This run uses the IHP SG13G2 PDK with a modified .lib file. The gates' delay, capacitance and power values were changed, so the results differ from those of the original IHP SG13G2. The other PDK files (.lef, .gds, wire RC) are unchanged.

<file path="src/rtl/seg7_pkg.sv">
// Shared constants and glyph lookup for the seven-segment scanner.
package seg7_pkg;

    // All segments and the decimal point off (active-low outputs).
    localparam logic [7:0] SEG_OFF   = 8'hFF;
    // Glyph bits 6:0 with every segment off, used for blanked digits.
    localparam logic [6:0] SEG_BLANK = 7'h7F;

    // Active-low g..a patterns for hex digits; entry n is GLYPH_TABLE[n].
    localparam logic [15:0][6:0] GLYPH_TABLE = {
        7'h0E, 7'h06, 7'h21, 7'h46,   // F E D C
        7'h03, 7'h08, 7'h10, 7'h00,   // B A 9 8
        7'h78, 7'h02, 7'h12, 7'h19,   // 7 6 5 4
        7'h30, 7'h24, 7'h79, 7'h40    // 3 2 1 0
    };

    // Position of the scan within the current digit slot.
    typedef enum logic {
        PH_DEAD  = 1'b0,
        PH_DRIVE = 1'b1
    } phase_t;

    function automatic logic [6:0] nibble_to_glyph(input logic [3:0] nib);
        return GLYPH_TABLE[nib];
    endfunction

endpackage

</file>
<file path="src/rtl/seg7_scan_timer.sv">
// Slot timer: dwell prescaler, digit index and DEAD/DRIVE phase.
module seg7_scan_timer
    import seg7_pkg::*;
#(
    parameter int NUM_DIGITS   = 4,
    parameter int DWELL_CYCLES = 50000,
    parameter int DEAD_CYCLES  = 2,
    parameter int IDX_W        = (NUM_DIGITS > 1) ? $clog2(NUM_DIGITS) : 1
) (
    input  logic             clk,
    input  logic             rst_n,
    input  logic             enable,
    output logic [IDX_W-1:0] digit_idx,
    output phase_t           phase
);

    localparam int               PRE_W    = (DWELL_CYCLES > 1) ? $clog2(DWELL_CYCLES) : 1;
    localparam logic [PRE_W-1:0] PRE_LAST = PRE_W'(DWELL_CYCLES - 1);
    localparam logic [IDX_W-1:0] IDX_LAST = IDX_W'(NUM_DIGITS - 1);

    logic [PRE_W-1:0] prescaler;
    logic [PRE_W-1:0] prescaler_next;
    logic [IDX_W-1:0] digit_idx_next;

    // State register: prescaler and digit index.
    always_ff @(posedge clk or negedge rst_n) begin
        if (!rst_n) begin
            prescaler <= '0;
            digit_idx <= '0;
        end else begin
            // NOTE: non-blocking so every flop samples pre-edge values, whatever the statement order.
            prescaler <= prescaler_next;
            digit_idx <= digit_idx_next;
        end
    end

    // Next state: count while enabled, advance the digit on wrap, hold otherwise.
    always_comb begin
        // NOTE: defaults first so no path leaves a signal unassigned and infers a latch.
        prescaler_next = prescaler;
        digit_idx_next = digit_idx;
        if (enable) begin
            if (prescaler == PRE_LAST) begin
                prescaler_next = '0;
                digit_idx_next = (digit_idx == IDX_LAST) ? '0 : digit_idx + 1'b1;
            end else begin
                prescaler_next = prescaler + 1'b1;
            end
        end
    end

    // Phase output: the first DEAD_CYCLES counts of each slot are dark.
    generate
        if (DEAD_CYCLES == 0) begin : g_no_dead
            assign phase = PH_DRIVE;
        end else begin : g_dead
            always_comb begin
                phase = (prescaler < PRE_W'(DEAD_CYCLES)) ? PH_DEAD : PH_DRIVE;
            end
        end
    endgenerate

endmodule

</file>
<file path="src/rtl/seven_segment_scanner.sv">
// Time-multiplexed common-anode seven-segment driver with leading-zero blanking.
module seven_segment_scanner
    import seg7_pkg::*;
#(
    parameter int NUM_DIGITS   = 4,
    parameter int DWELL_CYCLES = 50000,
    parameter int DEAD_CYCLES  = 2,
    parameter int IDX_W        = (NUM_DIGITS > 1) ? $clog2(NUM_DIGITS) : 1
) (
    input  logic                    clk,
    input  logic                    rst_n,
    input  logic [4*NUM_DIGITS-1:0] value,
    input  logic [NUM_DIGITS-1:0]   dp,
    input  logic                    load,
    input  logic                    enable,
    input  logic                    lz_blank,
    output logic [7:0]              seg,
    output logic [NUM_DIGITS-1:0]   an,
    output logic [IDX_W-1:0]        digit_idx
);

    logic [4*NUM_DIGITS-1:0] value_q;
    logic [NUM_DIGITS-1:0]   dp_q;
    logic [NUM_DIGITS-1:0]   blank_mask;
    logic                    zero_above;
    logic [3:0]              cur_nib;
    logic [7:0]              seg_next;
    logic [NUM_DIGITS-1:0]   an_next;
    phase_t                  phase;

    seg7_scan_timer #(
        .NUM_DIGITS   (NUM_DIGITS),
        .DWELL_CYCLES (DWELL_CYCLES),
        .DEAD_CYCLES  (DEAD_CYCLES),
        .IDX_W        (IDX_W)
    ) u_timer (
        .clk       (clk),
        .rst_n     (rst_n),
        .enable    (enable),
        .digit_idx (digit_idx),
        .phase     (phase)
    );

    // Shadow registers: capture the display data on load.
    always_ff @(posedge clk or negedge rst_n) begin
        if (!rst_n) begin
            // NOTE: shadows are reset so the first slots after reset show 0, never X.
            value_q <= '0;
            dp_q    <= '0;
        end else if (load) begin
            value_q <= value;
            dp_q    <= dp;
        end
    end

    // Blanking mask: digit i is dark when it and every higher nibble are zero.
    always_comb begin
        zero_above = lz_blank;
        blank_mask = '0;
        for (int i = NUM_DIGITS - 1; i >= 0; i--) begin
            zero_above    = zero_above && (value_q[4*i +: 4] == 4'h0);
            blank_mask[i] = zero_above && (i != 0);
        end
    end

    // Output decode for the current slot; dark when disabled or in dead time.
    always_comb begin
        seg_next = SEG_OFF;
        an_next  = '1;
        cur_nib  = value_q[{digit_idx, 2'b00} +: 4];
        if (enable && (phase == PH_DRIVE)) begin
            an_next[digit_idx] = 1'b0;
            seg_next = {~dp_q[digit_idx],
                        blank_mask[digit_idx] ? SEG_BLANK : nibble_to_glyph(cur_nib)};
        end
    end

    // Output register: one cycle of latency, glitch-free pins.
    always_ff @(posedge clk or negedge rst_n) begin
        if (!rst_n) begin
            seg <= SEG_OFF;
            an  <= '1;
        end else begin
            seg <= seg_next;
            an  <= an_next;
        end
    end

endmodule
</file>
<file path="config.mk">
export PLATFORM = ihp-sg13g2
export DESIGN_NAME = seven_segment_scanner
export DESIGN_NICKNAME = d
export VERILOG_FILES = /design/src/rtl/seg7_pkg.sv /design/src/rtl/seg7_scan_timer.sv /design/src/rtl/seven_segment_scanner.sv
export SDC_FILE = /design/constraint.sdc
export NUM_CORES = 1
export LEC_CHECK = 0
export BUFFER_PORTS_ARGS = -buffer_cell sg13g2_buf_4
export CAP_MARGIN = 20
export CORE_MARGIN = 20
export CORE_UTILIZATION = 35
export CTS_BUF_LIST = sg13g2_buf_2
export CTS_CLUSTER_DIAMETER = 120
export CTS_CLUSTER_SIZE = 6
export DETAILED_ROUTE_END_ITERATION = 8
export LIB_FILES = /design/modified/sg13g2_stdcell_typ_1p20V_25C.lib
export PLACE_DENSITY = 0.61
export SYNTH_ARGS = -nofsm -noshare
export SYNTH_HDL_FRONTEND = slang
export SYNTH_SLANG_ARGS = --single-unit
</file>
<file path="constraint.sdc">
create_clock -name clk -period 2.1 [get_ports clk]
set_input_delay 0.21 -clock clk [delete_from_list [all_inputs] [get_ports clk]]
set_output_delay 0.21 -clock clk [all_outputs]
set_load 0.1 [all_outputs]
</file>
<file path="ihp-sg13g2_excerpts/config.mk">
# From ihp-sg13g2/config.mk (excerpt)
# A value set with ?= is a default, which the design's own settings replace.
export DONT_USE_CELLS += \
sg13g2_lgcp_1 \
sg13g2_sighold \
sg13g2_slgcp_1 \
sg13g2_dfrbp_2
export CORE_MARGIN ?= 17.5
export PLACE_DENSITY ?= 0.65
export MIN_ROUTING_LAYER    ?= Metal2
export MAX_ROUTING_LAYER    ?= Metal5
</file>
<file path="ihp-sg13g2_excerpts/tech.lef">
# From ihp-sg13g2/lef/sg13g2_tech.lef (excerpt)
LAYER Metal1
  TYPE ROUTING ;
  DIRECTION HORIZONTAL ;
  PITCH 0.42 ;
  WIDTH 0.16 ;
END Metal1
LAYER Metal2
  TYPE ROUTING ;
  DIRECTION VERTICAL ;
  PITCH 0.48 ;
  WIDTH 0.20 ;
END Metal2
LAYER Metal3
  TYPE ROUTING ;
  DIRECTION HORIZONTAL ;
  PITCH 0.42 ;
  WIDTH 0.20 ;
END Metal3
LAYER Metal4
  TYPE ROUTING ;
  DIRECTION VERTICAL ;
  PITCH 0.48 ;
  WIDTH 0.20 ;
END Metal4
LAYER Metal5
  TYPE ROUTING ;
  DIRECTION HORIZONTAL ;
  PITCH 0.42 ;
  WIDTH 0.20 ;
END Metal5
# From ihp-sg13g2/lef/sg13g2_stdcell.lef (excerpt)
SITE CoreSite
  CLASS CORE ;
  SIZE 0.48 BY 3.78 ;
END CoreSite
</file>
<file path="ihp-sg13g2_excerpts/setRC.tcl">
# From ihp-sg13g2/setRC.tcl (excerpt)
# kohm/um and pF/um, for estimates until the routed wires are extracted.
set_layer_rc -layer Metal2 -resistance 2.53519E-03 -capacitance 1.69121E-04
set_layer_rc -layer Metal3 -resistance 1.54329E-03 -capacitance 1.82832E-04
set_layer_rc -layer Metal4 -resistance 6.31424E-04 -capacitance 1.66454E-04
set_layer_rc -layer Metal5 -resistance 6.84051E-04 -capacitance 8.57431E-05
set_wire_rc -signal -resistance 2.07259E-03 -capacitance 1.73072E-04
set_wire_rc -clock -resistance 2.48603E-03 -capacitance 1.44812E-04
</file>
<file path="ihp-sg13g2_excerpts/modified/cells.lib">
/* modified .lib (not the original values) */
/* Excerpt of the modified library that the flow read. It holds, for a selection of cell families,
   the type with the most instances after synthesis of run 1. Some cells of the worst setup path
   after layout of run 1 are included. Some of that path's arcs have their delay table, with only
   the index points near the path's slews and loads. Where several tables fit an arc's edges, the
   slowest sets its delay; tables that set no delay on this path are left out. Further tables are
   examples, with their first few index points only. Other cells, attributes and tables are omitted.
   */
/* /design/modified/sg13g2_stdcell_typ_1p20V_25C.lib (modified) */
library (sg13g2_stdcell_typ_1p20V_25C) {
  delay_model : table_lookup;
  capacitive_load_unit (1,pf);
  leakage_power_unit : "1pW";
  time_unit : "1ns";
  voltage_unit : "1V";
  nom_voltage : 1.2;
  power_lut_template (POWER_7x7ds1) {
    variable_1 : input_transition_time;
    variable_2 : total_output_net_capacitance;
  }
  lu_table_template (TIMING_DELAY_7x7ds1) {
    variable_1 : input_net_transition;
    variable_2 : total_output_net_capacitance;
  }
  power_lut_template (passive_POWER_7x1ds1) {
    variable_1 : input_transition_time;
  }
  cell (sg13g2_a21oi_1) {
    area : 9.072;
    cell_leakage_power : 162.557;
    pin (Y) {
      direction : "output";
      function : "!((A1*A2)+B1)";
      max_capacitance : 0.3;
      timing () {
        related_pin : "A1";
        timing_sense : negative_unate;
        timing_type : combinational;
        cell_rise (TIMING_DELAY_7x7ds1) {
          index_1 ("0.0186, 0.0966, 0.174");
          index_2 ("0.001, 0.0234");
          values ( \
            "0.0581686, 0.221592", \
            "0.0900833, 0.261841", \
            "0.107553, 0.29568" \
          );
        }
      }
    }
    pin (A1) {
      direction : "input";
      capacitance : 0.00358656;
      rise_capacitance : 0.00355324;
      fall_capacitance : 0.00361988;
    }
    pin (A2) {
      direction : "input";
      capacitance : 0.00362889;
      rise_capacitance : 0.00368403;
      fall_capacitance : 0.00357376;
    }
    pin (B1) {
      direction : "input";
      capacitance : 0.00342517;
      rise_capacitance : 0.00350907;
      fall_capacitance : 0.00334127;
    }
  }
  cell (sg13g2_and2_1) {
    area : 9.072;
    cell_leakage_power : 180.269;
    pin (X) {
      direction : "output";
      function : "(A*B)";
      max_capacitance : 0.3;
      timing () {
        related_pin : "A";
        timing_sense : positive_unate;
        timing_type : combinational;
        cell_rise (TIMING_DELAY_7x7ds1) {
          index_1 ("0.0186, 0.0966");
          index_2 ("0.001, 0.0234");
          values ( \
            "0.0775681, 0.158046", \
            "0.11523, 0.196847" \
          );
        }
      }
    }
    pin (A) {
      direction : "input";
      capacitance : 0.00345788;
      rise_capacitance : 0.00346034;
      fall_capacitance : 0.00345541;
    }
    pin (B) {
      direction : "input";
      capacitance : 0.00344912;
      rise_capacitance : 0.00352172;
      fall_capacitance : 0.00337653;
    }
  }
  cell (sg13g2_buf_1) {
    area : 7.2576;
    cell_leakage_power : 150.031;
    pin (X) {
      direction : "output";
      function : "A";
      max_capacitance : 0.3;
    }
    pin (A) {
      direction : "input";
      capacitance : 0.00271607;
      rise_capacitance : 0.00275128;
      fall_capacitance : 0.00268086;
    }
  }
  cell (sg13g2_buf_2) {
    area : 9.072;
    pin (X) {
      direction : "output";
      function : "A";
      max_capacitance : 0.6;
      timing () {
        related_pin : "A";
        timing_sense : positive_unate;
        timing_type : combinational;
        cell_rise (TIMING_DELAY_7x7ds1) {
          index_1 ("0.0186, 0.0966, 0.174");
          index_2 ("0.001, 0.0468");
          values ( \
            "0.0661606, 0.148918", \
            "0.11034, 0.194373", \
            "0.138925, 0.224706" \
          );
        }
      }
    }
    pin (A) {
      direction : "input";
      capacitance : 0.00314311;
      rise_capacitance : 0.0031956;
      fall_capacitance : 0.00309062;
    }
  }
  cell (sg13g2_dfrbpq_1) {
    area : 48.9888;
    cell_leakage_power : 500.306;
    pin (Q) {
      direction : "output";
      function : "IQ";
      max_capacitance : 0.3;
    }
    pin (CLK) {
      direction : "input";
      capacitance : 0.00376676;
      rise_capacitance : 0.00403832;
      fall_capacitance : 0.00344995;
      internal_power () {
        rise_power (passive_POWER_7x1ds1) {
          index_1 ("0.0186, 0.0966");
          values ( \
            "0.0170121, 0.0164172" \
          );
        }
      }
    }
    pin (D) {
      direction : "input";
      capacitance : 0.00193068;
      rise_capacitance : 0.00191696;
      fall_capacitance : 0.00194442;
    }
    pin (RESET_B) {
      direction : "input";
      capacitance : 0.00691786;
      rise_capacitance : 0.00693136;
      fall_capacitance : 0.0069066;
    }
    ff (IQ,IQN) {
      clear : "RESET_B'";
      clocked_on : "CLK";
      next_state : "D";
    }
  }
  cell (sg13g2_dfrbpq_2) {
    area : 50.8032;
    pin (Q) {
      direction : "output";
      function : "IQ";
      max_capacitance : 0.6;
      timing () {
        related_pin : "CLK";
        timing_sense : non_unate;
        timing_type : rising_edge;
        cell_fall (TIMING_DELAY_7x7ds1) {
          index_1 ("0.0966, 0.174");
          index_2 ("0.001, 0.0468");
          values ( \
            "0.367871, 0.480013", \
            "0.413438, 0.525571" \
          );
        }
      }
    }
    pin (CLK) {
      direction : "input";
      capacitance : 0.00377952;
      rise_capacitance : 0.00405154;
      fall_capacitance : 0.00346217;
    }
    pin (D) {
      direction : "input";
      capacitance : 0.00193566;
      rise_capacitance : 0.00192213;
      fall_capacitance : 0.00194921;
    }
    pin (RESET_B) {
      direction : "input";
      capacitance : 0.00697778;
      rise_capacitance : 0.00699187;
      fall_capacitance : 0.00696604;
    }
    ff (IQ,IQN) {
      clear : "RESET_B'";
      clocked_on : "CLK";
      next_state : "D";
    }
  }
  cell (sg13g2_inv_1) {
    area : 5.4432;
    cell_leakage_power : 66.1534;
    pin (Y) {
      direction : "output";
      function : "!(A)";
      max_capacitance : 0.3;
      timing () {
        related_pin : "A";
        timing_sense : negative_unate;
        timing_type : combinational;
        cell_rise (TIMING_DELAY_7x7ds1) {
          index_1 ("0.0186, 0.0966, 0.174");
          index_2 ("0.001, 0.0234");
          values ( \
            "0.0335205, 0.138382", \
            "0.0649284, 0.207628", \
            "0.0806187, 0.262479" \
          );
        }
      }
    }
    pin (A) {
      direction : "input";
      capacitance : 0.00346961;
      rise_capacitance : 0.00353223;
      fall_capacitance : 0.00340701;
    }
  }
  cell (sg13g2_mux2_1) {
    area : 18.144;
    cell_leakage_power : 335.021;
    pin (X) {
      direction : "output";
      function : "(!S*A0)+(S*A1)";
      max_capacitance : 0.3;
      timing () {
        related_pin : "A0";
        timing_sense : positive_unate;
        timing_type : combinational;
        cell_rise (TIMING_DELAY_7x7ds1) {
          index_1 ("0.0186, 0.0966");
          index_2 ("0.001, 0.0234, 0.039");
          values ( \
            "0.114311, 0.216491, 0.280719", \
            "0.165695, 0.268357, 0.332724" \
          );
        }
      }
      internal_power () {
        related_pin : "S";
        rise_power (POWER_7x7ds1) {
          index_1 ("0.0186, 0.0966");
          index_2 ("0.001, 0.0234");
          values ( \
            "0.0121629, 0.0126729", \
            "0.0120405, 0.0125246" \
          );
        }
      }
    }
    pin (A0) {
      direction : "input";
      capacitance : 0.00325324;
      rise_capacitance : 0.00330292;
      fall_capacitance : 0.00320355;
    }
    pin (A1) {
      direction : "input";
      capacitance : 0.00337499;
      rise_capacitance : 0.00342447;
      fall_capacitance : 0.00332551;
    }
    pin (S) {
      direction : "input";
      capacitance : 0.00590886;
      rise_capacitance : 0.00596301;
      fall_capacitance : 0.00585472;
    }
  }
  cell (sg13g2_nand2_1) {
    area : 7.2576;
    cell_leakage_power : 99.9321;
    pin (Y) {
      direction : "output";
      function : "!(A*B)";
      max_capacitance : 0.3;
      timing () {
        related_pin : "B";
        timing_sense : negative_unate;
        timing_type : combinational;
        cell_fall (TIMING_DELAY_7x7ds1) {
          index_1 ("0.0186, 0.0966");
          index_2 ("0.001, 0.0234, 0.039");
          values ( \
            "0.0445273, 0.162782, 0.243661", \
            "0.0758119, 0.209626, 0.291501" \
          );
        }
      }
    }
    pin (A) {
      direction : "input";
      capacitance : 0.00363627;
      rise_capacitance : 0.00368883;
      fall_capacitance : 0.00358372;
    }
    pin (B) {
      direction : "input";
      capacitance : 0.00375243;
      rise_capacitance : 0.003901;
      fall_capacitance : 0.00360385;
    }
  }
  cell (sg13g2_nand4_1) {
    area : 10.8864;
    pin (Y) {
      direction : "output";
      function : "!(A*B*C*D)";
      max_capacitance : 0.3;
      timing () {
        related_pin : "B";
        timing_sense : negative_unate;
        timing_type : combinational;
        cell_fall (TIMING_DELAY_7x7ds1) {
          index_1 ("0.174, 0.3294, 0.6408");
          index_2 ("0.001, 0.0234, 0.039");
          values ( \
            "0.146731, 0.395726, 0.553", \
            "0.180553, 0.465872, 0.62971", \
            "0.228157, 0.582284, 0.765411" \
          );
        }
      }
    }
    pin (A) {
      direction : "input";
      capacitance : 0.0036175;
      rise_capacitance : 0.00365711;
      fall_capacitance : 0.00357787;
    }
    pin (B) {
      direction : "input";
      capacitance : 0.00379303;
      rise_capacitance : 0.00391479;
      fall_capacitance : 0.00367125;
    }
    pin (C) {
      direction : "input";
      capacitance : 0.00381663;
      rise_capacitance : 0.00395441;
      fall_capacitance : 0.00367885;
    }
    pin (D) {
      direction : "input";
      capacitance : 0.00377917;
      rise_capacitance : 0.0039328;
      fall_capacitance : 0.00362555;
    }
  }
  cell (sg13g2_nor2_1) {
    area : 7.2576;
    cell_leakage_power : 87.0697;
    pin (Y) {
      direction : "output";
      function : "!(A+B)";
      max_capacitance : 0.3;
    }
    pin (A) {
      direction : "input";
      capacitance : 0.0040137;
      rise_capacitance : 0.00397608;
      fall_capacitance : 0.00405132;
    }
    pin (B) {
      direction : "input";
      capacitance : 0.00385316;
      rise_capacitance : 0.00395046;
      fall_capacitance : 0.00375585;
    }
  }
  cell (sg13g2_nor3_2) {
    area : 16.3296;
    pin (Y) {
      direction : "output";
      function : "!(A+B+C)";
      max_capacitance : 0.6;
      timing () {
        related_pin : "B";
        timing_sense : negative_unate;
        timing_type : combinational;
        cell_rise (TIMING_DELAY_7x7ds1) {
          index_1 ("0.0186, 0.0966, 0.174");
          index_2 ("0.001, 0.0468, 0.078");
          values ( \
            "0.117102, 0.487605, 0.736027", \
            "0.161531, 0.540263, 0.789667", \
            "0.187887, 0.587662, 0.837541" \
          );
        }
      }
    }
    pin (A) {
      direction : "input";
      capacitance : 0.00760279;
      rise_capacitance : 0.00751596;
      fall_capacitance : 0.00768962;
    }
    pin (B) {
      direction : "input";
      capacitance : 0.00759238;
      rise_capacitance : 0.0075902;
      fall_capacitance : 0.00759454;
    }
    pin (C) {
      direction : "input";
      capacitance : 0.00735484;
      rise_capacitance : 0.00758096;
      fall_capacitance : 0.00712871;
    }
  }
  cell (sg13g2_o21ai_1) {
    area : 9.072;
    cell_leakage_power : 210.222;
    pin (Y) {
      direction : "output";
      function : "!((A1+A2)*B1)";
      max_capacitance : 0.3;
      timing () {
        related_pin : "A1";
        timing_sense : negative_unate;
        timing_type : combinational;
        cell_rise (TIMING_DELAY_7x7ds1) {
          index_1 ("0.0186, 0.0966");
          index_2 ("0.001, 0.0234, 0.039");
          values ( \
            "0.078873, 0.26388, 0.390561", \
            "0.112511, 0.302118, 0.429133" \
          );
        }
      }
    }
    pin (A1) {
      direction : "input";
      capacitance : 0.00374242;
      rise_capacitance : 0.00384524;
      fall_capacitance : 0.0036396;
    }
    pin (A2) {
      direction : "input";
      capacitance : 0.00370807;
      rise_capacitance : 0.00391557;
      fall_capacitance : 0.00350056;
    }
    pin (B1) {
      direction : "input";
      capacitance : 0.00356269;
      rise_capacitance : 0.00366258;
      fall_capacitance : 0.0034628;
    }
  }
  cell (sg13g2_or2_1) {
    area : 9.072;
    cell_leakage_power : 120.64;
    pin (X) {
      direction : "output";
      function : "(A+B)";
      max_capacitance : 0.3;
      timing () {
        related_pin : "A";
        timing_sense : positive_unate;
        timing_type : combinational;
        cell_rise (TIMING_DELAY_7x7ds1) {
          index_1 ("0.0186, 0.0966");
          index_2 ("0.001, 0.0234, 0.039");
          values ( \
            "0.109351, 0.237342, 0.321602", \
            "0.181449, 0.310454, 0.394817" \
          );
        }
      }
    }
    pin (A) {
      direction : "input";
      capacitance : 0.00303656;
      rise_capacitance : 0.00302494;
      fall_capacitance : 0.00304817;
    }
    pin (B) {
      direction : "input";
      capacitance : 0.00282546;
      rise_capacitance : 0.00288922;
      fall_capacitance : 0.00276168;
    }
  }
  cell (sg13g2_xnor2_1) {
    area : 14.5152;
    cell_leakage_power : 194.767;
    pin (Y) {
      direction : "output";
      function : "!(A^B)";
      max_capacitance : 0.3;
      timing () {
        related_pin : "B";
        timing_sense : positive_unate;
        timing_type : combinational;
        when : "A";
        cell_fall (TIMING_DELAY_7x7ds1) {
          index_1 ("0.0186, 0.0966, 0.174");
          index_2 ("0.001, 0.0234");
          values ( \
            "0.123017, 0.279055", \
            "0.177768, 0.337932", \
            "0.213319, 0.375461" \
          );
        }
      }
      internal_power () {
        related_pin : "B";
        rise_power (POWER_7x7ds1) {
          index_1 ("0.0186, 0.0966");
          index_2 ("0.001, 0.0234");
          values ( \
            "0.0139207, 0.0138628", \
            "0.0133306, 0.0136065" \
          );
        }
      }
    }
    pin (A) {
      direction : "input";
      capacitance : 0.00528448;
      rise_capacitance : 0.00531568;
      fall_capacitance : 0.00525328;
    }
    pin (B) {
      direction : "input";
      capacitance : 0.00478301;
      rise_capacitance : 0.00480303;
      fall_capacitance : 0.00476299;
    }
  }
}
</file>
# results with the modified .lib
* The excerpt's cells in the synthesized netlist of run 1
** Cells by type
- dfrbpq_1 :: number 50, total area 2449.4 um2
- mux2_1 :: number 20, total area 362.9 um2
- inv_1 :: number 18, total area 98.0 um2
- nand2_1 :: number 13, total area 94.3 um2
- nor2_1 :: number 12, total area 87.1 um2
- xnor2_1 :: number 11, total area 159.7 um2
- buf_1 :: number 8, total area 58.1 um2
- o21ai_1 :: number 6, total area 54.4 um2
- nand4_1 :: number 5, total area 54.4 um2
- a21oi_1 :: number 5, total area 45.4 um2
- and2_1 :: number 2, total area 18.1 um2
- or2_1 :: number 2, total area 18.1 um2
- nor3_2 :: number 1, total area 16.3 um2
- types not in the excerpt (14) :: number 49, total area 678.5 um2
- total :: number 202, total area 4194.9 um2

* Slew, load and delay along the final worst setup path of run 1
With extracted wires. A load is pins plus wire; the timer also models wire resistance, so a delay can differ from the table's value at that load.
** Launch
- Kind :: register to register
- Launch clock arrival :: 0.3551 ns
** Arcs
- dfrbpq_2 :: arc CLK->Q, edges rise->fall, input wire delay 0.0000 ns, input slew 0.1116 ns, fanout 2, output load 0.0138 pF, arc delay 0.4082 ns, output arrival 0.7632 ns
- nor4_2 :: arc A->Y, edges fall->rise, input wire delay 0.0001 ns, input slew 0.0618 ns, fanout 2, output load 0.0143 pF, arc delay 0.3718 ns, output arrival 1.1351 ns
- nand4_1 :: arc B->Y, edges rise->fall, input wire delay 0.0002 ns, input slew 0.3228 ns, fanout 1, output load 0.0052 pF, arc delay 0.2330 ns, output arrival 1.3684 ns
- buf_1 :: arc A->X, edges fall->fall, input wire delay 0.0001 ns, input slew 0.1640 ns, fanout 2, output load 0.0166 pF, arc delay 0.1687 ns, output arrival 1.5372 ns
- nor3_2 :: arc B->Y, edges fall->rise, input wire delay 0.0003 ns, input slew 0.0737 ns, fanout 1, output load 0.0045 pF, arc delay 0.1770 ns, output arrival 1.7144 ns
- buf_2 :: arc A->X, edges rise->rise, input wire delay 0.0000 ns, input slew 0.1449 ns, fanout 4, output load 0.0194 pF, arc delay 0.1621 ns, output arrival 1.8766 ns
- nand2_1 :: arc B->Y, edges rise->fall, input wire delay 0.0003 ns, input slew 0.0626 ns, fanout 1, output load 0.0058 pF, arc delay 0.0894 ns, output arrival 1.9663 ns
- xnor2_1 :: arc B->Y, edges fall->fall, input wire delay 0.0000 ns, input slew 0.0890 ns, fanout 1, output load 0.0031 pF, arc delay 0.1876 ns, output arrival 2.1540 ns
** End of the path
- Data arrival time :: 2.1540 ns
- Required time :: 2.2210 ns
- Setup slack :: 0.0670 ns

# results with the modified .lib
==> impl_results.md, run 1 <==
- Startpoint-to-endpoint class of the critical path: reg -> reg
- Max-slew violations: 0
- Aggregate global routing overflow: 0
- Nature of the critical path startpoint: register
- Worst vdd ir: 6.95 mV
- Clock sinks: 50
- Max_slew headroom: 83.7%
- Skew-Pair Late Insertion Delay: 0.36 ns
- Portion of synthesized cell area occupied by the leading cell type: 58.4%
- Run status: finished clean
- Drt first-iter violations: 92
- Synth-to-layout area growth: 22.2%
- Layout Skew: 0.0152 ns
- Routed vias: 1640
- Top layer in use: Metal4
- Total wire length after detailed routing: 6680 µm
- Length of routed wiring on Metal2: 3410 µm
- IO Port Bufs: 38
- Cell Count, Final, Fillers Out: 285
- Metal4 Routed Length: 63 µm
- Setup violation total in the final timing report: 0
- Hold path cells: 2
- Avg Inst Size Synth: 20.8 µm²
- Post-Place Worst Slack: 0.0931 ns
- Standard-cell row count: 28
- Count of nets left with antenna violations after detail routing: 0
- Setup repair after global routing missed its margin: yes
- Worst Reg-to-Reg Cells: 7
- Synthesized netlist net count: 227
- DRC: 0
- Total standard cell area after synthesis: 4190 µm²
- Number of cells produced by synthesis: 202
- Routed wirelength normalized by instance count: 23.4 µm
- Last weighted congestion value of the routability-driven placer: 0.497
- Biggest area contributors in the synthesized netlist: sg13g2_dfrbpq_1 58%, sg13g2_mux2_1 8.7%, sg13g2_mux4_1 4.5%, sg13g2_xnor2_1 3.8%, sg13g2_inv_1 2.3%
- Root Driver: sg13g2_buf_2
- Die height: 149 µm
- Cell breakdown of the critical path: nor4_2 -> nand4_1 -> buf_1 -> nor3_2 -> buf_2 -> nand2_1 -> xnor2_1
- Hold buffers post-CTS: 0
- Worst-case setup margin in the final layout: 0.0670 ns
- Final critical-path share of the clock period: 96.8%
- Vias per cell: 5.75
- Largest incremental delay on the critical path: 0.41 ns
- Net total in the final layout: 305
- Transition time at the pin with the least slew margin: 0.408 ns
- Register-to-register setup slack: 0.07 ns
- Hold WC Path Type: in -> reg
- Origin of the worst min-delay path: enable
- Cell type contributing the most total cell area after synthesis: sg13g2_dfrbpq_1
- Post-synthesis register bit count: 50
- Family of cells with the greatest summed delay on the critical path: simple AND/OR/NAND/NOR gates
- Initial core utilization: 36.4%
- Cell at the slowest stage of the critical path: sg13g2_dfrbpq_2
- Std-Cell Core Area: 11500 µm²
- Clock tree buffer depth: 2
- Width of the die: 149 µm
- Critical Path RT: 2.22 ns
- RR Startpoint: u_timer.prescaler[10]
- Leakage power of the design: 510 nW
- Min Tclk post-route: 2.03 ns
- Final instance area: 5130 µm²
- Source of the critical timing path: u_timer.prescaler[10]
- Critical Path Stages: 7
- Clock buffers created by TritonCTS: 9
- Io pins: 39
- Hold Fails Final Rpt: 0
- Sum of Metal3 wire segment lengths after detailed routing: 3210 µm
- First-pass GRT wire length: 10600 µm
- Max-fanout violation count: 0
- Nature of the critical path endpoint: register
- Num tapcells: 0
- Number of placed instances, taps included: 261
- Worst-case hold slack: 0.0819 ns
- Clock-pin slew reported for the worst setup and hold paths after clock tree synthesis: 0.11 ns
- Diode count: 0
- Number of max-capacitance violations reported: 0
- Initial antenna violation count: 0
- Register area share after synthesis: 58.4%
- Cell Area, Placed: 4920 µm²
- Worst path buffer plus inverter count: 2
- Maximum number of pins on one net before global-route repair: 9
- Number of global-route vias before repair: 1763
- Pwr per Cell Area: 600 nW/µm²
- DR pass1 iterations: 4
- Total number of H-tree levels: 3
- WP data arrival: 2.15 ns
- Total die area: 22300 µm²
- Top fanout value on the critical path: 4
- Total of warnings raised by yosys: 1
- Total global-route track usage: 4.41%
- Netlist cell types: 27
- CTS tree: done
- Layout cell share with drive strength beyond 1: 23.5%
- Half-perimeter wire length after detailed placement: 5180 µm
- Fmax: 492 MHz
[power breakdown]
| group | switching [W] | internal [W] |
|---|---|---|
| Clock | 0.000241 | 0.000182 |
| Sequential | 0.0000742 | 0.00218 |
| Combinational | 0.000178 | 0.000222 |
| Total | 0.000493 | 0.00258 |
[worst reg2reg max path: cells and delay by family, from the launching register on]
kind                      cells  stage delay [ns]
buffers and inverters         2             0.33
DFF                           1             0.41
and+or+nand+nor               4             0.87
xor gates and xnor gates      1             0.19
[cell type report]
class,instances,area [µm²]
inverter,18,99.8
fill,695,6410
timing repair buffer,75,827
sequential,50,2460
multi-input combinational,126,1610
clock inverter,6,32.7
clock buffer,10,90.7
[through the flow]
step                power [W]  TNS (ns)  util, %
floorplan             0.00254    -0.112        -
global placement      0.00270         0     42.7
detailed placement    0.00270         0     42.7
CTS                   0.00309         0     43.8
global route          0.00316    -0.314     44.4
finish                0.00307         0     44.4
[registers in the layout, indices dropped and copies added, names as in the netlist]
name / cells
u_timer.prescaler: 16
value_q: 16
seg: 8
an: 4
dp_q: 4
u_timer.digit_idx: 2
[path summary, 6_finish.rpt]
check,endpoint
worst max-delay path,u_timer.digit_idx[1]
worst min-delay path,u_timer.prescaler[0]
worst max register to register,u_timer.digit_idx[1]
worst min register to register,u_timer.prescaler[2]
max in group asynchronous,dp_q[3]
min in group asynchronous,u_timer.prescaler[4]
[per-layer routing]
metal / vias up / track usage (%)
Metal1: 901 / -
Metal2: 718 / 10.5
Metal3: 21 / 7.48
Metal4: 0 / 0
Metal5: - / 0
[synthesized netlist by cell type, drive strengths merged]
cell type / n
nand4: 5
and3: 1
a221oi: 3
nand2: 13
nand3: 9
o21ai: 6
nor2: 13
nor2b: 3
and4: 1
nand2b: 3
and2: 2
buf: 8
xnor2: 11
inv: 18
nand3b: 1
xor2: 6
a21oi: 5
a22oi: 1
nor4: 7
mux4: 5
or2: 2
mux2: 20
nor3: 9
dfrbpq: 50
[repair_timing]
item,CTS,global route
setup endpoints to repair,0,15
setup buffers,0,8
resized for setup,0,5
[cell usage in the layout (no fill, tap or decap), drive strengths merged]
| master | Yosys | final |
|---|---|---|
| a21oi | 5 | 5 |
| a221oi | 3 | 3 |
| a22oi | 1 | 1 |
| and2 | 2 | 2 |
| and3 | 1 | 1 |
| and4 | 1 | 1 |
| buf | 8 | 85 |
| dfrbpq | 50 | 50 |
| inv | 18 | 24 |
| mux2 | 20 | 20 |
| mux4 | 5 | 5 |
| nand2 | 13 | 13 |
| nand2b | 3 | 3 |
| nand3 | 9 | 9 |
| nand3b | 1 | 1 |
| nand4 | 5 | 5 |
| nor2 | 13 | 13 |
| nor2b | 3 | 3 |
| nor3 | 9 | 9 |
| nor4 | 7 | 7 |
| o21ai | 6 | 6 |
| or2 | 2 | 2 |
| xnor2 | 11 | 11 |
| xor2 | 6 | 6 |
[cells by family (layout without fill, tap and decap cells)]
family	after synthesis	in the layout	share of synthesized area [%]
simple gates	69	69	15.1
flops	50	50	58.4
buf+inv	26	109	3.72
mux	25	25	13.2
xor+xnor	17	17	5.88
compound gates	15	15	3.68
No activity file was read; power rests on OpenSTA's default activity.
==> inputs of run 2 (changes only) <==
CTS_BUF_LIST = unset   (was sg13g2_buf_2)
# results with the modified .lib
==> impl_results.md, run 2 (synthesis results as in run 1) <==
- Count of nets left with antenna violations after detail routing: 0
- Leakage power of the design: 509 nW
- Reg area: 2460 µm²
- Length of routed wiring on Metal2: 3490 µm
- Skew-Pair Late Insertion Delay: 0.31 ns
- Std-Cell Core Area: 11500 µm²
- Standard-cell row count: 28
- Initial antenna violation count: 0
- Half-perimeter wire length after detailed placement: 5180 µm
- Setup repair after global routing missed its margin: yes
- Post-Place Worst Slack: 0.0931 ns
- Initial core utilization: 36.4%
- Final critical-path share of the clock period: 95.9%
- Family of cells with the greatest summed delay on the critical path: simple AND/OR/NAND/NOR gates
- Maximum number of pins on one net before global-route repair: 9
- Max-fanout violation count: 0
- Total number of H-tree levels: 3
- Cell breakdown of the critical path: nor4_2 -> nand4_1 -> buf_1 -> nor3_2 -> buf_2 -> nand2_1 -> xnor2_1
- Run status: finished clean
- First-pass GRT wire length: 10700 µm
- Setup violation total in the final timing report: 0
- IO Port Bufs: 38
- Hold path cells: 2
- Routed wirelength normalized by instance count: 23.7 µm
- Most common cell after layout, fill and taps aside: sg13g2_buf_4
- Total wire length after detailed routing: 6710 µm
- Number of global-route vias before repair: 1764
- Width of the die: 149 µm
- Filler instances: 691
- Aggregate global routing overflow: 0
- Pwr per Cell Area: 624 nW/µm²
- Synth-to-layout area growth: 22.9%
- Commonest cells after routing, fill and taps aside: 47 x sg13g2_buf_4, 45 x sg13g2_dfrbpq_1, 32 x sg13g2_buf_1
- Hold WC Path Type: in -> reg
- Sum of Metal3 wire segment lengths after detailed routing: 3200 µm
- Drt first-iter violations: 99
- Total global-route track usage: 4.49%
- Worst path buffer plus inverter count: 2
- CTS tree: done
- RR Startpoint: u_timer.prescaler[12]
- Critical Path Stages: 7
- Fmax: 497 MHz
- Worst-case hold slack: 0.139 ns
- Clock buffers created by TritonCTS: 9
- Nature of the critical path startpoint: register
- Layout cell share with drive strength beyond 1: 22.6%
- Startpoint-to-endpoint class of the critical path: reg -> reg
- Layout Skew: 0.00886 ns
- Last weighted congestion value of the routability-driven placer: 0.497
- Number of max-capacitance violations reported: 0
- Worst Reg-to-Reg Cells: 7
- Cell at the slowest stage of the critical path: sg13g2_dfrbpq_1
- Top fanout value on the critical path: 4
- Routed vias: 1629
- Metal4 Routed Length: 22 µm
- Num tapcells: 0
- Vias per cell: 5.76
- WP data arrival: 2.08 ns
- Total die area: 22300 µm²
- Nature of the critical path endpoint: register
- Worst-case setup margin in the final layout: 0.0860 ns
- Transition time at the pin with the least slew margin: 0.406 ns
- Hold buffers post-CTS: 0
- DR pass1 iterations: 4
- Origin of the worst min-delay path: enable
- Critical Path RT: 2.17 ns
- Largest incremental delay on the critical path: 0.41 ns
- Min Tclk post-route: 2.01 ns
- Clock sinks: 50
- Hold Fails Final Rpt: 0
- Area taken by multi-input logic gates: 1610 µm²
- DRC: 0
- Net total in the final layout: 303
- Io pins: 39
- Worst vdd ir: 7.17 mV
- Source of the critical timing path: u_timer.prescaler[12]
- Root Driver: sg13g2_buf_4
- Clock-pin slew reported for the worst setup and hold paths after clock tree synthesis: 0.07 ns
- Biggest regs: u_timer.prescaler: 16 flops, value_q: 16 flops, seg: 8 flops
- Max_slew headroom: 83.8%
- Die height: 149 µm
- Diode count: 0
- Clock tree buffer depth: 2
- Max-slew violations: 0
==> run 2: path summary, 6_finish.rpt <==
path	to	slack (ns)
max in group asynchronous	dp_q[3]	1.18
max	u_timer.digit_idx[1]	0.09
min in group asynchronous	u_timer.prescaler[4]	0.23
min reg2reg	u_timer.prescaler[2]	0.58
min	u_timer.prescaler[0]	0.14
max reg2reg	u_timer.digit_idx[1]	0.09
==> run 2: per-layer routing <==
layer | vias to the layer above | track usage [%] | share of wire (%)
Metal1 | 900 | - | -
Metal2 | 715 | 11.2 | 52
Metal3 | 14 | 7.25 | 48
Metal4 | 0 | 0 | 0.33
Metal5 | - | 0 | 0
==> run 2: report_power, final <==
part           internal (W)  total, W  switching [W]
clock              0.000302  0.000553       0.000250
sequential          0.00219   0.00227      0.0000745
combinational      0.000220  0.000398       0.000177
total               0.00272   0.00322       0.000502
==> run 2: through the flow <==
stage	std cells	TNS (ns)	power [W]	area [µm²]	utilization, %
finish	283	0	0.00322	5150	44.7
global placement	261	0	0.00270	4920	42.7
detailed placement	261	0	0.00270	4920	42.7
global route	283	-0.165	0.00331	5150	44.7
CTS	277	0	0.00323	5090	44.2
floorplan	202	-0.112	0.00254	4250	-
==> run 2: timing repair <==
item,in CTS,in global routing
gates resized for setup,0,3
endpoints found under the setup margin,0,14
setup buffers,0,6
==> run 2: area by class of cell <==
class,instances,area share (%)
sequential,50,47.7
multi-input combinational,126,31.3
timing repair buffer,73,15.8
clock buffer,10,2.68
inverter,18,1.94
clock inverter,6,0.634
==> run 2: worst reg2reg max path: stages (launching register included) <==
cell and delay (ns):
sg13g2_dfrbpq_1 0.41, sg13g2_nor4_2 0.35, sg13g2_nand4_1 0.23, sg13g2_buf_1 0.17
sg13g2_nor3_2 0.18, sg13g2_buf_2 0.16, sg13g2_nand2_1 0.09, sg13g2_xnor2_1 0.19
